**config.mk**
```make
export PLATFORM = asap7
export DESIGN_NAME = div_xa_seq_flat
export DESIGN_NICKNAME = d
export VERILOG_FILES = /design/src/rtl/solver_pkg.sv /design/src/rtl/div_xa_seq_if.sv /design/src/rtl/div_xa_seq_step.sv /design/src/rtl/div_xa_seq.sv /design/src/flat_wrapper.sv
export SDC_FILE = /design/constraint.sdc
export NUM_CORES = 1
export LEC_CHECK = 0
export BUFFER_PORTS_ARGS = -buffer_cell BUFx4_ASAP7_75t_R
export CAP_MARGIN = 20
export CORE_AREA = 0.8 0.8 14.7 14.9
export CORNER = BC
export CTS_BUF_LIST = BUFx4_ASAP7_75t_R BUFx8_ASAP7_75t_R
export DETAILED_ROUTE_END_ITERATION = 12
export DIE_AREA = 0 0 15.5 15.7
export GPL_TIMING_DRIVEN = 0
export HOLD_SLACK_MARGIN = 10.0
export PLACE_DENSITY = 0.9
export SYNTH_ARGS = -nofsm -noshare
export SYNTH_HDL_FRONTEND = slang
export SYNTH_SLANG_ARGS = --single-unit
```
**constraint.sdc**
```tcl
# times in ps, capacitances in fF
create_clock -name clk -period 450 [get_ports clk]
set_clock_uncertainty 15 [all_clocks]
set_input_delay 45 -clock clk [delete_from_list [all_inputs] [get_ports clk]]
set_output_delay 45 -clock clk [all_outputs]
set_load 10 [all_outputs]
```
**src/rtl/solver_pkg.sv**
```systemverilog
// solver_pkg: shared widths, saturation limits and the divider state type.
package solver_pkg;
    localparam int A_W   = 16;
    localparam int X_W   = 32;
    localparam int SHIFT = 2;
    localparam int D_W   = X_W - SHIFT;
    localparam int CNT_W = $clog2(D_W);
    localparam logic [A_W-1:0] Q16_POS_MAX = 16'h7FFF;
    localparam logic [A_W-1:0] Q16_NEG_MAX = 16'h8000;
    localparam logic [X_W-1:0] POS_MAX = 32'h7FFF_FFFF;
    localparam logic [X_W-1:0] NEG_MAX = 32'h8000_0000;
    typedef enum logic [1:0] {IDLE, BUSY, DONE} state_t;
endpackage

```
**src/rtl/div_xa_seq_if.sv**
```systemverilog
// div_xa_seq_if: operand/result valid-ready bundle of the back-path divider.
interface div_xa_seq_if;
    import solver_pkg::*;
    logic           in_valid;
    logic           in_ready;
    logic [X_W-1:0] x;
    logic [A_W-1:0] a;
    logic           out_valid;
    logic           out_ready;
    logic [A_W-1:0] q;
    logic           sat;
    logic           div_zero;
    modport master (output in_valid, x, a, out_ready,
                    input  in_ready, out_valid, q, sat, div_zero);
    modport slave  (input  in_valid, x, a, out_ready,
                    output in_ready, out_valid, q, sat, div_zero);
endinterface

```
**src/rtl/div_xa_seq_step.sv**
```systemverilog
// div_step: one restoring-division iteration on unsigned magnitudes.
module div_step
    import solver_pkg::*;
(
    input  logic [A_W:0] rem_in,
    input  logic         bit_in,
    input  logic [A_W:0] divisor,
    output logic [A_W:0] rem_out,
    output logic         q_bit
);
    logic [A_W+1:0] t;
    assign t       = {rem_in, bit_in};
    assign q_bit   = t >= {1'b0, divisor};
    assign rem_out = q_bit ? (A_W+1)'(t - {1'b0, divisor}) : t[A_W:0];
endmodule

```
**src/rtl/div_xa_seq.sv**
```systemverilog
// div_xa_seq: sequential signed divider b = sat16(trunc((x >>> 2) / a)), one quotient bit per cycle.
module div_xa_seq
    import solver_pkg::*;
(
    input  logic        clk,
    input  logic        rst_n,
    div_xa_seq_if.slave bus
);
    state_t                state, state_nx;
    logic [CNT_W-1:0]      cnt;
    logic [D_W-1:0]        dvd;
    logic [D_W-2:0]        qm;
    logic [A_W:0]          rem, a_mag, rem_nx, a_ext, a_mag_in;
    logic                  neg, q_bit, accept, last, sat_fin;
    logic [A_W-1:0]        q_r, q_fin;
    logic                  sat_r, dz_r;
    logic signed [D_W-1:0] d;
    logic [D_W-1:0]        d_mag, qm_f;
    assign d        = bus.x[X_W-1:SHIFT];
    assign d_mag    = d[D_W-1] ? D_W'(-d) : d;
    // sign-extend before negating so a = -32768 yields magnitude 32768
    assign a_ext    = {bus.a[A_W-1], bus.a};
    assign a_mag_in = a_ext[A_W] ? -a_ext : a_ext;
    assign accept   = state == IDLE && bus.in_valid;
    assign last     = state == BUSY && cnt == '0;
    div_step u_step (
        .rem_in  (rem),
        .bit_in  (dvd[D_W-1]),
        .divisor (a_mag),
        .rem_out (rem_nx),
        .q_bit   (q_bit)
    );
    assign qm_f    = {qm, q_bit};
    assign sat_fin = neg ? qm_f > D_W'(Q16_NEG_MAX) : qm_f > D_W'(Q16_POS_MAX);
    assign q_fin   = sat_fin ? (neg ? Q16_NEG_MAX : Q16_POS_MAX)
                             : (neg ? A_W'(-qm_f[A_W-1:0]) : qm_f[A_W-1:0]);
    always_ff @(posedge clk or negedge rst_n) begin
        if (!rst_n) state <= IDLE;
        else        state <= state_nx;
    end
    always_comb begin
        state_nx      = state;
        bus.in_ready  = state == IDLE;
        bus.out_valid = state == DONE;
        if (accept) state_nx = bus.a == '0 ? DONE : BUSY;
        if (last) state_nx = DONE;
        if (state == DONE && bus.out_ready) state_nx = IDLE;
    end
    always_ff @(posedge clk or negedge rst_n) begin
        if (!rst_n) begin
            cnt   <= '0;
            dvd   <= '0;
            qm    <= '0;
            rem   <= '0;
            a_mag <= '0;
            neg   <= 1'b0;
            q_r   <= '0;
            sat_r <= 1'b0;
            dz_r  <= 1'b0;
        end else begin
            if (accept) begin
                dvd   <= d_mag;
                qm    <= '0;
                rem   <= '0;
                a_mag <= a_mag_in;
                neg   <= d[D_W-1] ^ bus.a[A_W-1];
                cnt   <= CNT_W'(D_W - 1);
                if (bus.a == '0) begin
                    q_r   <= d[D_W-1] ? Q16_NEG_MAX : Q16_POS_MAX;
                    sat_r <= 1'b1;
                    dz_r  <= 1'b1;
                end
            end
            if (state == BUSY) begin
                dvd <= {dvd[D_W-2:0], 1'b0};
                rem <= rem_nx;
                qm  <= qm_f[D_W-2:0];
                cnt <= cnt - 1'b1;
                if (cnt == '0) begin
                    q_r   <= q_fin;
                    sat_r <= sat_fin;
                    dz_r  <= 1'b0;
                end
            end
        end
    end
    assign bus.q        = q_r;
    assign bus.sat      = sat_r;
    assign bus.div_zero = dz_r;
endmodule

```
**src/flat_wrapper.sv**
```systemverilog
// flat-port wrapper written by rule: the top's interface ports become plain ports
module div_xa_seq_flat import solver_pkg::*;
  (clk, rst_n, bus_in_valid, bus_x, bus_a, bus_out_ready, bus_in_ready, bus_out_valid, bus_q, bus_sat, bus_div_zero);
  div_xa_seq_if bus_i ();
  input  logic clk;
  input  logic rst_n;
  input wire logic [$bits(bus_i.in_valid)-1:0] bus_in_valid;
  input wire logic [$bits(bus_i.x)-1:0] bus_x;
  input wire logic [$bits(bus_i.a)-1:0] bus_a;
  input wire logic [$bits(bus_i.out_ready)-1:0] bus_out_ready;
  output wire logic [$bits(bus_i.in_ready)-1:0] bus_in_ready;
  output wire logic [$bits(bus_i.out_valid)-1:0] bus_out_valid;
  output wire logic [$bits(bus_i.q)-1:0] bus_q;
  output wire logic [$bits(bus_i.sat)-1:0] bus_sat;
  output wire logic [$bits(bus_i.div_zero)-1:0] bus_div_zero;
  assign bus_i.in_valid = bus_in_valid;
  assign bus_i.x = bus_x;
  assign bus_i.a = bus_a;
  assign bus_i.out_ready = bus_out_ready;
  assign bus_in_ready = bus_i.in_ready;
  assign bus_out_valid = bus_i.out_valid;
  assign bus_q = bus_i.q;
  assign bus_sat = bus_i.sat;
  assign bus_div_zero = bus_i.div_zero;
  div_xa_seq u_core (.clk(clk), .rst_n(rst_n), .bus(bus_i));
endmodule
```
### Yosys cells after proc, flatten, opt, wreduce, memory -nomap -nowiden

Cells that the tools add are included.

| word-level totals | value |
|---|---|
| bits of input ports | 52 |
| word-level logic and storage cells | 61 |
| bits in registers | 119 |

| operators by class | value |
|---|---|
| muxes and demuxes | 32 |
| reduce and logical (&&, ||, !) cells | 8 |
| bitwise operators | 1 |
| equality and inequality tests | 2 |
| magnitude comparators | 3 |
| add/subtract/negate cells | 5 |

Operators by type and width:

| kind | number |
|---|---|
| $mux 16 | 8 |
| $mux 30 | 3 |
| $mux 17 | 4 |
| $mux 29 | 2 |
| $gt 30x15->1 const B | 1 |
| $gt 30x16->1 const B | 1 |
| $neg 30->30 | 1 |
| $ge 18x17->1 | 1 |
| $neg 17->17 | 1 |
| $sub 17x17->17 | 1 |
| $logic_not 16->1 | 1 |
| $neg 16->16 | 1 |
| $mux 5 | 2 |
| $mux 1 | 9 |
| $mux 2 | 4 |
| $logic_not 5->1 | 1 |
| $sub 5x1->5 const B | 1 |
| $logic_and 1x1->1 | 3 |
| $reduce_bool 3->1 | 1 |
| $eq 2x1->1 const B | 1 |
| $eq 2x2->1 const B | 1 |
| $logic_not 2->1 | 1 |
| $reduce_bool 2->1 | 1 |
| $xor 1x1->1 | 1 |

### Depth between registers and ports, before layout

Gate-level depths: netlist of run 1.

| logic depth | value |
|---|---|
| word-level depth | 6 |
| mapped depth | 14 |

### Modules after synthesis

Synthesis of run 1 repeated with hierarchy kept, for this count alone.

| second synthesis, totals | value |
|---|---|
| cells, all modules | 909 |
| area total of the unflattened synthesis | 125.446 um^2 |

By module, submodules not included:

| module | cells each | seq. area each (um^2) | instances | area each (um^2) |
|---|---|---|---|---|
| div_xa_seq | 720 | 44.731 | 1 | 103.941 |
| div_step | 189 | 0.000 | 1 | 21.506 |

### Least setup slack after synthesis of run 1

No wires, ideal clock.

| path | value |
|---|---|
| path kind | input -> register |
| start point | in bus_x[6] |
| end point | reg u_core.dvd[29] |
| buffers on the path | 0 |
| cell stages on the path | 10 |
| data arrival time | 341.8 ps |
| setup time | 15.1 ps |
| slack | 78.1 ps |
| cell sequence | OR5x1 -> OR3x2 -> OR3x2 -> OR4x2 -> OR3x2 -> OR4x2 -> OR5x1 -> OR4x1 -> OA211x2 -> AOI21x1 |

| on the way | value |
|---|---|
| longest elaborated chain between the ends | 4 |

Ends and longest elaborated chain:

| what | line | text |
|---|---|---|
| start, declared | flat_wrapper.sv:8 | `input wire logic [$bits(bus_i.x)-1:0] bus_x;` |
| $neg 30->30 | div_xa_seq.sv:20 | `assign d_mag = d[D_W-1] ? D_W'(-d) : d;` |
| $mux 30 | div_xa_seq.sv:20 |  |
| $mux 30 | div_xa_seq.sv:61 | `if (accept) begin` |
| $mux 30 | div_xa_seq.sv:74 | `if (state == BUSY) begin` |
| end signal, assigned | div_xa_seq.sv:62 | `dvd <= d_mag;` |
| end signal, assigned | div_xa_seq.sv:75 | `dvd <= {dvd[D_W-2:0], 1'b0};` |
| end, declared | div_xa_seq.sv:11 | `logic [D_W-1:0] dvd;` |

No other way between the ends. The select of a mux whose other input is x is not followed.
A chain may end at the register's enable or synchronous reset.

### Final worst setup path of run 1

| path | value |
|---|---|
| start point | in bus_x[5] |
| end point | reg u_core.dvd[29] |

The elaborated chain is that of the path after synthesis.

==> results.cfg, run 1 <==
[sta]
fmax_mhz = 2730
worstMarginPinSlew_ps = 289
finalCritPeriodShare_pct = 81.4
max_slew_margin_pct = 9.64
hold_viol_final = 0
setup_viol = 0
drv_slew = 0
fin_crit_ps = 366
fin_setup_tns_ps = 0
rsz0062_at_grt = no

[grt]
grt_first_pass_wirelength_mm = 3.67
grt_util_m3_pct = 25.0
use_m2_pct = 25.7
grtUsagem4_pct = 2.59
track_usage_pct = 11.5
overflow = 0
top_usage_layer = M2
grt_max_degree = 119
grt_pass1_vias = 7630

[routing]
avgViaCountPerCell = 7.13
wl_per_cell_um = 1.94
routed_wl_mm = 2.24
vias = 8228
dr.pass1.iters = 4
postRouteAntennaNets = 0
first_iter_violations = 175
drc = 0

[floorplanning]
core_um2 = 195
die_y_um = 15.7
io_pins = 72
initial_core_util_pct = 59.3
dieArea_um2 = 243
die_w_um = 15.5
num_rows = 52

[power_and_ir_drop]
leakage_uw = 0.0767
power_density_nw_per_um2 = 23100
vdd_drop_max_mv = 6.45

[worst_setup_path]
cp-end-kind = flop
cp_max_fo = 5
crit_top_cell = OR3x2
arrival_ps = 391
cp_cell_sequence = BUFx2 -> BUFx4 -> OR5x1 -> OR3x2 -> OR3x2 -> OR4x2 -> OR3x2 -> OR4x2 -> OR5x1 -> OR4x1 -> OA211x2 -> AOI21x1
worstPathRequired_ps = 474
crit_buf_inv = 2
critPathMaxStageDelay_ps = 41
crit_type = input port to flop
cp_top_family = simple AND/OR/NAND/NOR gates
crit_path_start_kind = input port
cpMaxStageDelayCell = OR5x1

[yosys]
synth_area_um2 = 116
ys_warn_count = 1
synth_seq_area_share_pct = 38.7
yosys.area.top_type_share_pct = 38.7
ys.flop_type = DFFASRHQNx1
synth-seq-cells = 118
yosys-top-cells-count = DFFASRHQNx1 (118), AO21x1 (78), XNOR2x2 (54)
syn-mean-instance-area_um2 = 0.148
syn_inst = 782
synth.most_common_cell = DFFASRHQNx1
async_flop_share_pct = 100
synth_area_leaders = DFFASRHQNx1 (39%), XNOR2x2 (7.5%), AO21x1 (5.9%)
synthDistinctLibCells = 46
yosysTopAreaCell = DFFASRHQNx1

[placed_design]
dp_hpwl_mm = 1.59
io_buffers = 69
gp_congestion = 0.570
dp_cells = 1072

[layout]
antenna_cells = 0
layout.nets = 1091
nFillCells = 862
drive_gt1_share_pct = 42.2
stdcell_count = 1154
areaGrowthSynthToFinish_pct = 20.0

[clock_tree]
cts.clk_slew.worst_paths_ps = 12
ctsResizeCount = 0
htree_levels = 4
numClockSinks = 118
cts_tree = built
cts_max_path_buffers = 2
cts.root.buffer_cell = BUFx4
clk_latency_ps = 58
cts_made_buffers = 17

[min_path]
hold_path_class = input port to asynchronous set/reset pin

[outcome]
status = complete, no violations

[flow_run]
max_cap_violations = 0
==> cells by family after synthesis <==
family	after synthesis	synth area share (%)
buffers and inverters	98	5.17
and+or+nand+nor	217	17.3
AOI/OAI and AO/OA	247	24.9
other	1	0.0378
xor gates and xnor gates	92	12.8
adders and majority gates	9	1.15
DFF	118	38.7
==> repair_timing <==
action / 4_1_cts / 5_1_grt
hold buffers: 46 / 4
hold endpoints to repair: 42 / 7
setup buffers: 0 / 0
setup endpoints to repair: 0 / 0
==> layout make-up <==
cell class | instances | area (um2) | area share, %
tie cells | 118 | 5.16 | 3.72
clock buffers | 23 | 3.66 | 2.64
plain buffers | 47 | 3.75 | 2.70
inverters | 51 | 2.23 | 1.61
clock inverters | 9 | 0.627 | 0.452
multi-input cells | 565 | 64.8 | 46.7
flip-flops and latches | 118 | 44.7 | 32.2
repair buffers | 119 | 10.7 | 7.70
well taps | 104 | 3.03 | 2.19
==> where the power goes <==
group	internal (uW)	total (uW)	switching, uW	leakage [uW]
logic	1030	1980	949	0.0600
clock network	215	373	158	0.00353
registers	640	842	202	0.0132
total	1890	3200	1310	0.0767
==> cells in the final DEF, fill, tap and decap left out, types with 3 or more instances in the layout <==
master         n
BUFx4         75
MAJx2          7
NAND3x1        3
XOR2x2        38
AND5x1         3
BUFx2         90
OA21x2        50
BUFx6f         3
AND3x1        26
XNOR2x2       54
OAI21x1       36
AOI21x1        7
OA31x2         3
AND2x2        49
AO31x2         7
OR5x1          5
TIEHIx1      118
INVx1         51
INVx2          5
NOR2x1        10
AO21x1        78
BUFx8         18
AND4x1         7
AOI22x1        3
OR3x1         45
OR3x2          5
DFFASRHQNx1  118
OAI22x1       44
OA211x2        7
NAND2x1       40
OR2x2         15
==> registers in the layout, indices dropped and copies added, names as in the netlist <==
| name | flops |
|---|---|
| u_core.rem | 17 |
| u_core.qm | 29 |
| u_core.bus.div_zero | 1 |
| u_core.neg | 1 |
| u_core.cnt | 5 |
| u_core.state | 2 |
| u_core.bus.q | 16 |
| u_core.a_mag | 16 |
| u_core.dvd | 30 |
| u_core.bus.sat | 1 |
==> metal layers <==
| metal | routed length (um) | vias to the layer above |
|---|---|---|
| M6 | 0 | 0 |
| M1 | - | 3111 |
| M3 | 1180 | 551 |
| M5 | 44 | 0 |
| M7 | 0 | - |
| M2 | 748 | 4512 |
| M4 | 259 | 54 |
==> through the flow <==
| stage | total power, uW | setup WS [ps] | hold slack, ps | util [%] | area, um2 |
|---|---|---|---|---|---|
| after floorplan | 2580 | 78.1 | 13.1 | - | 121 |
| after global placement | 2780 | 47.6 | 24.1 | 67.1 | 131 |
| after detailed placement | 2810 | 45.6 | 24.4 | 67.1 | 131 |
| after CTS | 3190 | 86.4 | 10.3 | 71.0 | 138 |
| after global routing | 3300 | 76.5 | 11.0 | 71.2 | 139 |
| final | 3200 | 83.6 | 10.3 | 71.2 | 139 |
==> path summary, 6_finish.rpt <==
kind	depth (start not counted)	from	end	slack, ps
worst max-delay path	12	bus_x[5]	u_core.dvd[29]	84
worst max register to register	13	u_core.a_mag[0]	u_core.bus.q[12]	84
worst min register to register	1	u_core.qm[15]	u_core.qm[16]	23
worst min-delay path	2	rst_n	u_core.dvd[8]	10
max in group asynchronous	2	rst_n	u_core.rem[9]	329
min in group clk	3	bus_a[13]	u_core.a_mag[13]	13
Note: power is estimated with default switching activity, not from simulation.
==> run 2, diff against run 1 <==
--- a/config.mk
+++ b/config.mk
@@ -5,13 +5,14 @@
 export SDC_FILE = /design/constraint.sdc
 export NUM_CORES = 1
 export LEC_CHECK = 0
+export ABC_AREA = 1
 export BUFFER_PORTS_ARGS = -buffer_cell BUFx4_ASAP7_75t_R
 export CAP_MARGIN = 20
-export CORE_AREA = 0.8 0.8 14.7 14.9
+export CORE_AREA = 0.8 0.8 15.3 15.5
 export CORNER = BC
 export CTS_BUF_LIST = BUFx4_ASAP7_75t_R BUFx8_ASAP7_75t_R
 export DETAILED_ROUTE_END_ITERATION = 12
-export DIE_AREA = 0 0 15.5 15.7
+export DIE_AREA = 0 0 16.1 16.3
 export GPL_TIMING_DRIVEN = 0
 export HOLD_SLACK_MARGIN = 10.0
 export PLACE_DENSITY = 0.9
==> constraint.sdc (replaced) <==
# times in ps, capacitances in fF
create_clock -name clk -period 365 [get_ports clk]
set_clock_uncertainty 15 [all_clocks]
set_input_delay 36.5 -clock clk [delete_from_list [all_inputs] [get_ports clk]]
set_output_delay 36.5 -clock clk [all_outputs]
set_load 10 [all_outputs]
==> run 2 against run 1 <==
  * Final area rose by 9.6%
  * Count of clock-buffer cells in the layout increased by 1
  * Combinational power shrank 94%
  * Via count rose by 17%
  * Cell count grew 19%
  * Sequential share of layout area decreased by 2.8 points
  * Register-to-register slack got worse by 62 ps
  * Non-clock buffer count up 37
  * Critical endpoint is now u_core.bus.q[11]
  * Highest routed layer is now M6
==> results.cfg, run 2 <==
[power_and_ir_drop]
p_sw_uw = 252
power_frac_comb_pct = 13.1
leakage_uw = 0.0960
power_density_nw_per_um2 = 6040
pwr-share-clk_pct = 51.9
power.internal_uw = 666
switching_share_pct = 27.5
vdd_drop_max_mv = 2.69
power_frac_seq_pct = 35.0

[layout]
top_regs = u_core.dvd (30), u_core.qm (29), u_core.rem (17)
areaGrowthSynthToFinish_pct = 20.3
drive_gt1_share_pct = 29.9
final_common_cell = INVx1
layout.nets = 1311
final_util_pct = 72.0
top_register = u_core.dvd
finalInstanceArea_um2 = 152
stdcell_count = 1378
antenna_cells = 0
largest_register_ffs = 30
mostFrequentLayoutCells = INVx1 (159), BUFx2 (121), NOR2x1 (121), DFFASRHQNx1 (118), TIEHIx1 (118)

[min_path]
hold_path_class = input port to asynchronous set/reset pin

[placed_design]
io_buffers = 69
dp_hpwl_mm = 1.82
gp_congestion = 0.598
placed_area_um2 = 142
dp_cells = 1265

[grt]
grt_first_pass_wirelength_mm = 4.20
overflow = 0
grt_pass1_vias = 9053
grt_max_degree = 119
track_usage_pct = 12.2

[floorplanning]
num_rows = 54
die_w_um = 16.1
initial_core_util_pct = 59.9
die_y_um = 16.3
io_pins = 72
core_um2 = 211
dieArea_um2 = 262

[yosys]
yosys.area.top_type_share_pct = 35.4
synth_area_um2 = 126
synth.most_common_cell = INVx1
async_flop_share_pct = 100
yosysTopAreaCell = DFFASRHQNx1
synthDistinctLibCells = 38
ys.flop_type = DFFASRHQNx1
ys_warn_count = 1
synth_area_leaders = DFFASRHQNx1 (35%), XOR2x2 (8.8%), NOR2x1 (8.4%)
yosys-top-cells-count = INVx1 (159), NOR2x1 (121), DFFASRHQNx1 (118)
synth_seq_area_share_pct = 35.4
synth-seq-cells = 118
syn_inst = 971
syn-mean-instance-area_um2 = 0.130

[sta]
worstMarginPinSlew_ps = 320
hold_ws_ps = 4.59
drv_slew = 0
rsz0062_at_grt = no
max_slew_margin_pct = 0.0793
fmax_mhz = 2920
fin_setup_tns_ps = 0
setup_viol = 0
fin_crit_ps = 343
hold_viol_final = 0
finalCritPeriodShare_pct = 94.0

[clock_tree]
cts_made_buffers = 17
numClockSinks = 118
clk_latency_ps = 58
ctsResizeCount = 0
htree_levels = 4
cts_max_path_buffers = 2
cts.clk_slew.worst_paths_ps = 12
cts_tree = built
cts.root.buffer_cell = BUFx4

[routing]
wl_per_cell_um = 1.85
routed_wl_mm = 2.55
avgViaCountPerCell = 6.96
dr.pass1.iters = 6
drc = 0
postRouteAntennaNets = 0
first_iter_violations = 338
vias = 9592

[worst_setup_path]
cp-end-kind = flop
worstPathRequired_ps = 400
arrival_ps = 378
crit_path_start_kind = flop
crit_type = flop to flop
cp_max_fo = 10

[outcome]
status = complete, no violations

[flow_run]
max_cap_violations = 0
==> run 2: cell families (layout without fill, tap and decap cells) <==
| group | after synthesis | after routing | synth area share (%) |
|---|---|---|---|
| AOI/OAI and AO/OA | 230 | 230 | 20.0 |
| xor gates and xnor gates | 96 | 96 | 12.2 |
| adders and majority gates | 3 | 3 | 0.427 |
| buffers and inverters | 213 | 395 | 8.97 |
| DFF | 118 | 118 | 35.4 |
| and+or+nand+nor | 310 | 310 | 22.9 |
| other | 1 | 118 | 0.0346 |
==> run 2: power by group through the flow <==
stage	combinational (uW)	sequential [uW]	clock, uW
final	120	321	477
after detailed placement	99.4	328	0
after global routing	125	321	496
after CTS	115	321	478
after global placement	98.6	328	0
after floorplan	61.3	328	0
==> run 2: worst paths after layout <==
| check | cells after the start | slack (ps) | to | start |
|---|---|---|---|---|
| max in group asynchronous | 3 | 231 | u_core.bus.q[10] | rst_n |
| hold / removal | 3 | 5 | u_core.dvd[23] | rst_n |
| min in group clk | 4 | 12 | u_core.dvd[21] | bus_x[23] |
| setup reg to reg | 15 | 22 | u_core.bus.q[11] | u_core.dvd[29] |
| hold reg to reg | 1 | 24 | u_core.qm[28] | u_core.qm[28] |
| setup / recovery | 15 | 22 | u_core.bus.q[11] | u_core.dvd[29] |
==> run 2: cell type report <==
cell class | instances | area, um2
Clock buffer | 24 | 3.91
Fill cell | 932 | 59.0
Timing Repair Buffer | 150 | 12.9
Clock inverter | 8 | 0.569
Inverter | 160 | 7.01
Buffer | 53 | 4.32
Tap cell | 108 | 3.15
Multi-Input combinational cell | 639 | 70.2
Sequential cell | 118 | 44.7
Tie cell | 118 | 5.16
==> run 2: stage by stage <==
step	power, uW	worst slack, ps
2_1_floorplan	389	61.4
3_3_place_gp	427	36.8
3_5_place_dp	428	33.5
4_1_cts	914	26.5
5_1_grt	942	9.05
6_report	918	22.0
==> run 2: layer usage <==
layer  vias up  share of wire [%]  wire (um)  global-route usage, %
M7           -                  0          0                      0
M6           0              0.039          1                      0
M5           4                2.2         55                   2.77
M4          80                 13        322                   2.77
M3         714                 53       1350                   26.8
M2        5192                 32        818                   27.1
M1        3602                  -          -                      -
==> run 2: repair_timing <==
item / 4_1_cts / 5_1_grt
setup buffers: 0 / 0
endpoints found under the hold margin: 59 / 14
hold buffers: 71 / 10
==> run 2: critical path, stage by stage, from the launching register on <==
cell         delay (ps)
DFFASRHQNx1          57
NAND2x1              21
INVx1                12
FAx1                 31
INVx1                14
NOR2x1               12
OAI21x1              12
OAI21x1              20
AOI21x1              16
NAND3x1              17
NOR2x1               14
NAND3x1              17
AOI21x1              26
BUFx6f               26
NAND2x1              11
AOI21x1               8
==> run 3, diff against run 2 <==
--- a/config.mk
+++ b/config.mk
@@ -14,7 +14,7 @@
 export DETAILED_ROUTE_END_ITERATION = 12
 export DIE_AREA = 0 0 16.1 16.3
 export GPL_TIMING_DRIVEN = 0
-export HOLD_SLACK_MARGIN = 10.0
+export HOLD_SLACK_MARGIN = 12.0
 export PLACE_DENSITY = 0.9
 export SYNTH_ARGS = -nofsm -noshare
 export SYNTH_HDL_FRONTEND = slang
==> constraint.sdc (replaced) <==
# times in ps, capacitances in fF
create_clock -name clk -period 365 [get_ports clk]
set_clock_uncertainty 15 [all_clocks]
set_input_delay 36.5 -clock clk [delete_from_list [all_inputs] [get_ports clk]]
set_output_delay 36.5 -clock clk [all_outputs]
set_load 2 [all_outputs]
==> run 3 against run 2 <==
  * Register-to-register slack is essentially flat
  * Sequential cell count is the same
  * Combinational power grew 3%
  * Sequential share of layout area shrank 0.15 points
  * Fmax grew 0.12%
  * Critical endpoint unchanged
==> results.cfg, run 3 (same netlist as run 2, synthesis figures left out) <==
[outcome]
status = complete, no violations

[placed_design]
dp_hpwl_mm = 1.82
gp_congestion = 0.598
io_buffers = 69

[sta]
fmax_mhz = 2920
finalCritPeriodShare_pct = 93.9
fin_crit_ps = 343
fin_setup_tns_ps = 0
rsz0062_at_grt = no
setup_viol = 0
max_slew_margin_pct = 14.9
drv_slew = 0
worstMarginPinSlew_ps = 272
hold_viol_final = 0

[floorplanning]
core_um2 = 211
initial_core_util_pct = 59.9
die_w_um = 16.1
die_y_um = 16.3
io_pins = 72
dieArea_um2 = 262
num_rows = 54

[flow_run]
max_cap_violations = 0

[clock_tree]
numClockSinks = 118
cts_max_path_buffers = 2
post-cts-setup-buffers = 0
cts_made_buffers = 17
cts_tree = built
ctsResizeCount = 0
htree_levels = 4
hold_buffers = 91
cts.clk_slew.worst_paths_ps = 13
clk_latency_ps = 58
cts.root.buffer_cell = BUFx4

[layout]
top_register = u_core.dvd
multi_input_area_um2 = 70.2
final_util_pct = 72.4
layout.nets = 1322
antenna_cells = 0
final_common_cell = INVx1
final-seq-area_um2 = 44.7
top_regs = u_core.dvd (30), u_core.qm (29), u_core.rem (17)
largest_register_ffs = 30
nFillCells = 909
areaGrowthSynthToFinish_pct = 21.0
drive_gt1_share_pct = 30.5
mostFrequentLayoutCells = INVx1 (159), BUFx2 (132), NOR2x1 (121), DFFASRHQNx1 (118), TIEHIx1 (118)

[worst_setup_path]
cp-end-kind = flop
worstReg2RegEnd = u_core.bus.q[11]
crit_path_start_kind = flop
r2r-start = u_core.dvd[29]
cp_max_fo = 10
regToRegSetupSlack_ps = 22
crit_type = flop to flop
arrival_ps = 378
reg2regPathDepth = 15
worstPathRequired_ps = 400

[routing]
dr.pass1.iters = 4
first_iter_violations = 311
routed_wl_mm = 2.60
avgViaCountPerCell = 6.88
wl_per_cell_um = 1.87
vias = 9562
drc = 0
postRouteAntennaNets = 0

[grt]
grt_first_pass_wirelength_mm = 4.29
track_usage_pct = 12.5
overflow = 0
grt_max_degree = 119
grt_pass1_vias = 9164

[min_path]
hold_path_class = input port to asynchronous set/reset pin

[power_and_ir_drop]
vdd_drop_max_mv = 2.67
power_density_nw_per_um2 = 6030
leakage_uw = 0.0965
power.total_uw = 921
-- run 3: changes by cell type in the layout (fill, tap and decap cells not counted) --
cell and delta:
BUFx2 +11
-- run 3: metal layers --
layer | GRT usage (%) | routed length (um) | vias up | part of all wire [%]
M5 | 3.12 | 70 | 4 | 2.7
M7 | 0 | 0 | - | 0
M1 | - | - | 3624 | -
M3 | 28.0 | 1390 | 719 | 54
M6 | 0 | 0 | 0 | 0
M4 | 2.99 | 331 | 83 | 13
M2 | 26.9 | 804 | 5132 | 31
-- run 3: per-stage QoR --
stage	instance area, um2	instances	worst slack [ps]	hold slack (ps)
floorplan	131	1088	61.4	4.60
global placement	142	1265	36.8	22.7
detailed placement	142	1265	33.5	23.3
CTS	153	1388	26.5	12.7
global route	153	1389	10.1	12.2
finish	153	1389	22.4	11.3
-- run 3: worst max-delay path by stage --
| stage | start | end | slack [ps] | depth (start not counted) |
|---|---|---|---|---|
| after floorplan | u_core.dvd[29] | u_core.bus.sat | 61 | 14 |
| after global placement | u_core.dvd[29] | u_core.bus.q[6] | 37 | 15 |
| after detailed placement | u_core.dvd[29] | u_core.bus.q[11] | 34 | 15 |
| after CTS | u_core.a_mag[0] | u_core.bus.q[11] | 27 | 16 |
| after global routing | u_core.a_mag[0] | u_core.bus.q[11] | 10 | 16 |
| final | u_core.dvd[29] | u_core.bus.q[11] | 22 | 15 |
-- run 3: report_power, final --
group	switching (uW)	leakage (uW)	internal, uW
combinational	59.3	0.0797	64.1
sequential	0	0.0131	321
clock	194	0.00372	283
total	253	0.0965	668
-- run 3: critical path, cell delays in order (launching register included) --
cell,delay (ps)
DFFASRHQNx1,57
NAND2x1,21
INVx1,12
FAx1,31
INVx1,14
NOR2x1,12
OAI21x1,12
OAI21x1,21
AOI21x1,16
NAND3x1,17
NOR2x1,14
NAND3x1,17
AOI21x1,26
BUFx6f,26
NAND2x1,11
AOI21x1,8
-- run 3: layout make-up --
cell class	count	area share, %
buffer	53	2.82
clock buffer	24	2.56
clock inverter	8	0.372
inverter	160	4.59
multi-input combinational	639	45.9
sequential	118	29.3
tap	108	2.06
tie	118	3.38
timing repair buffer	161	9.00
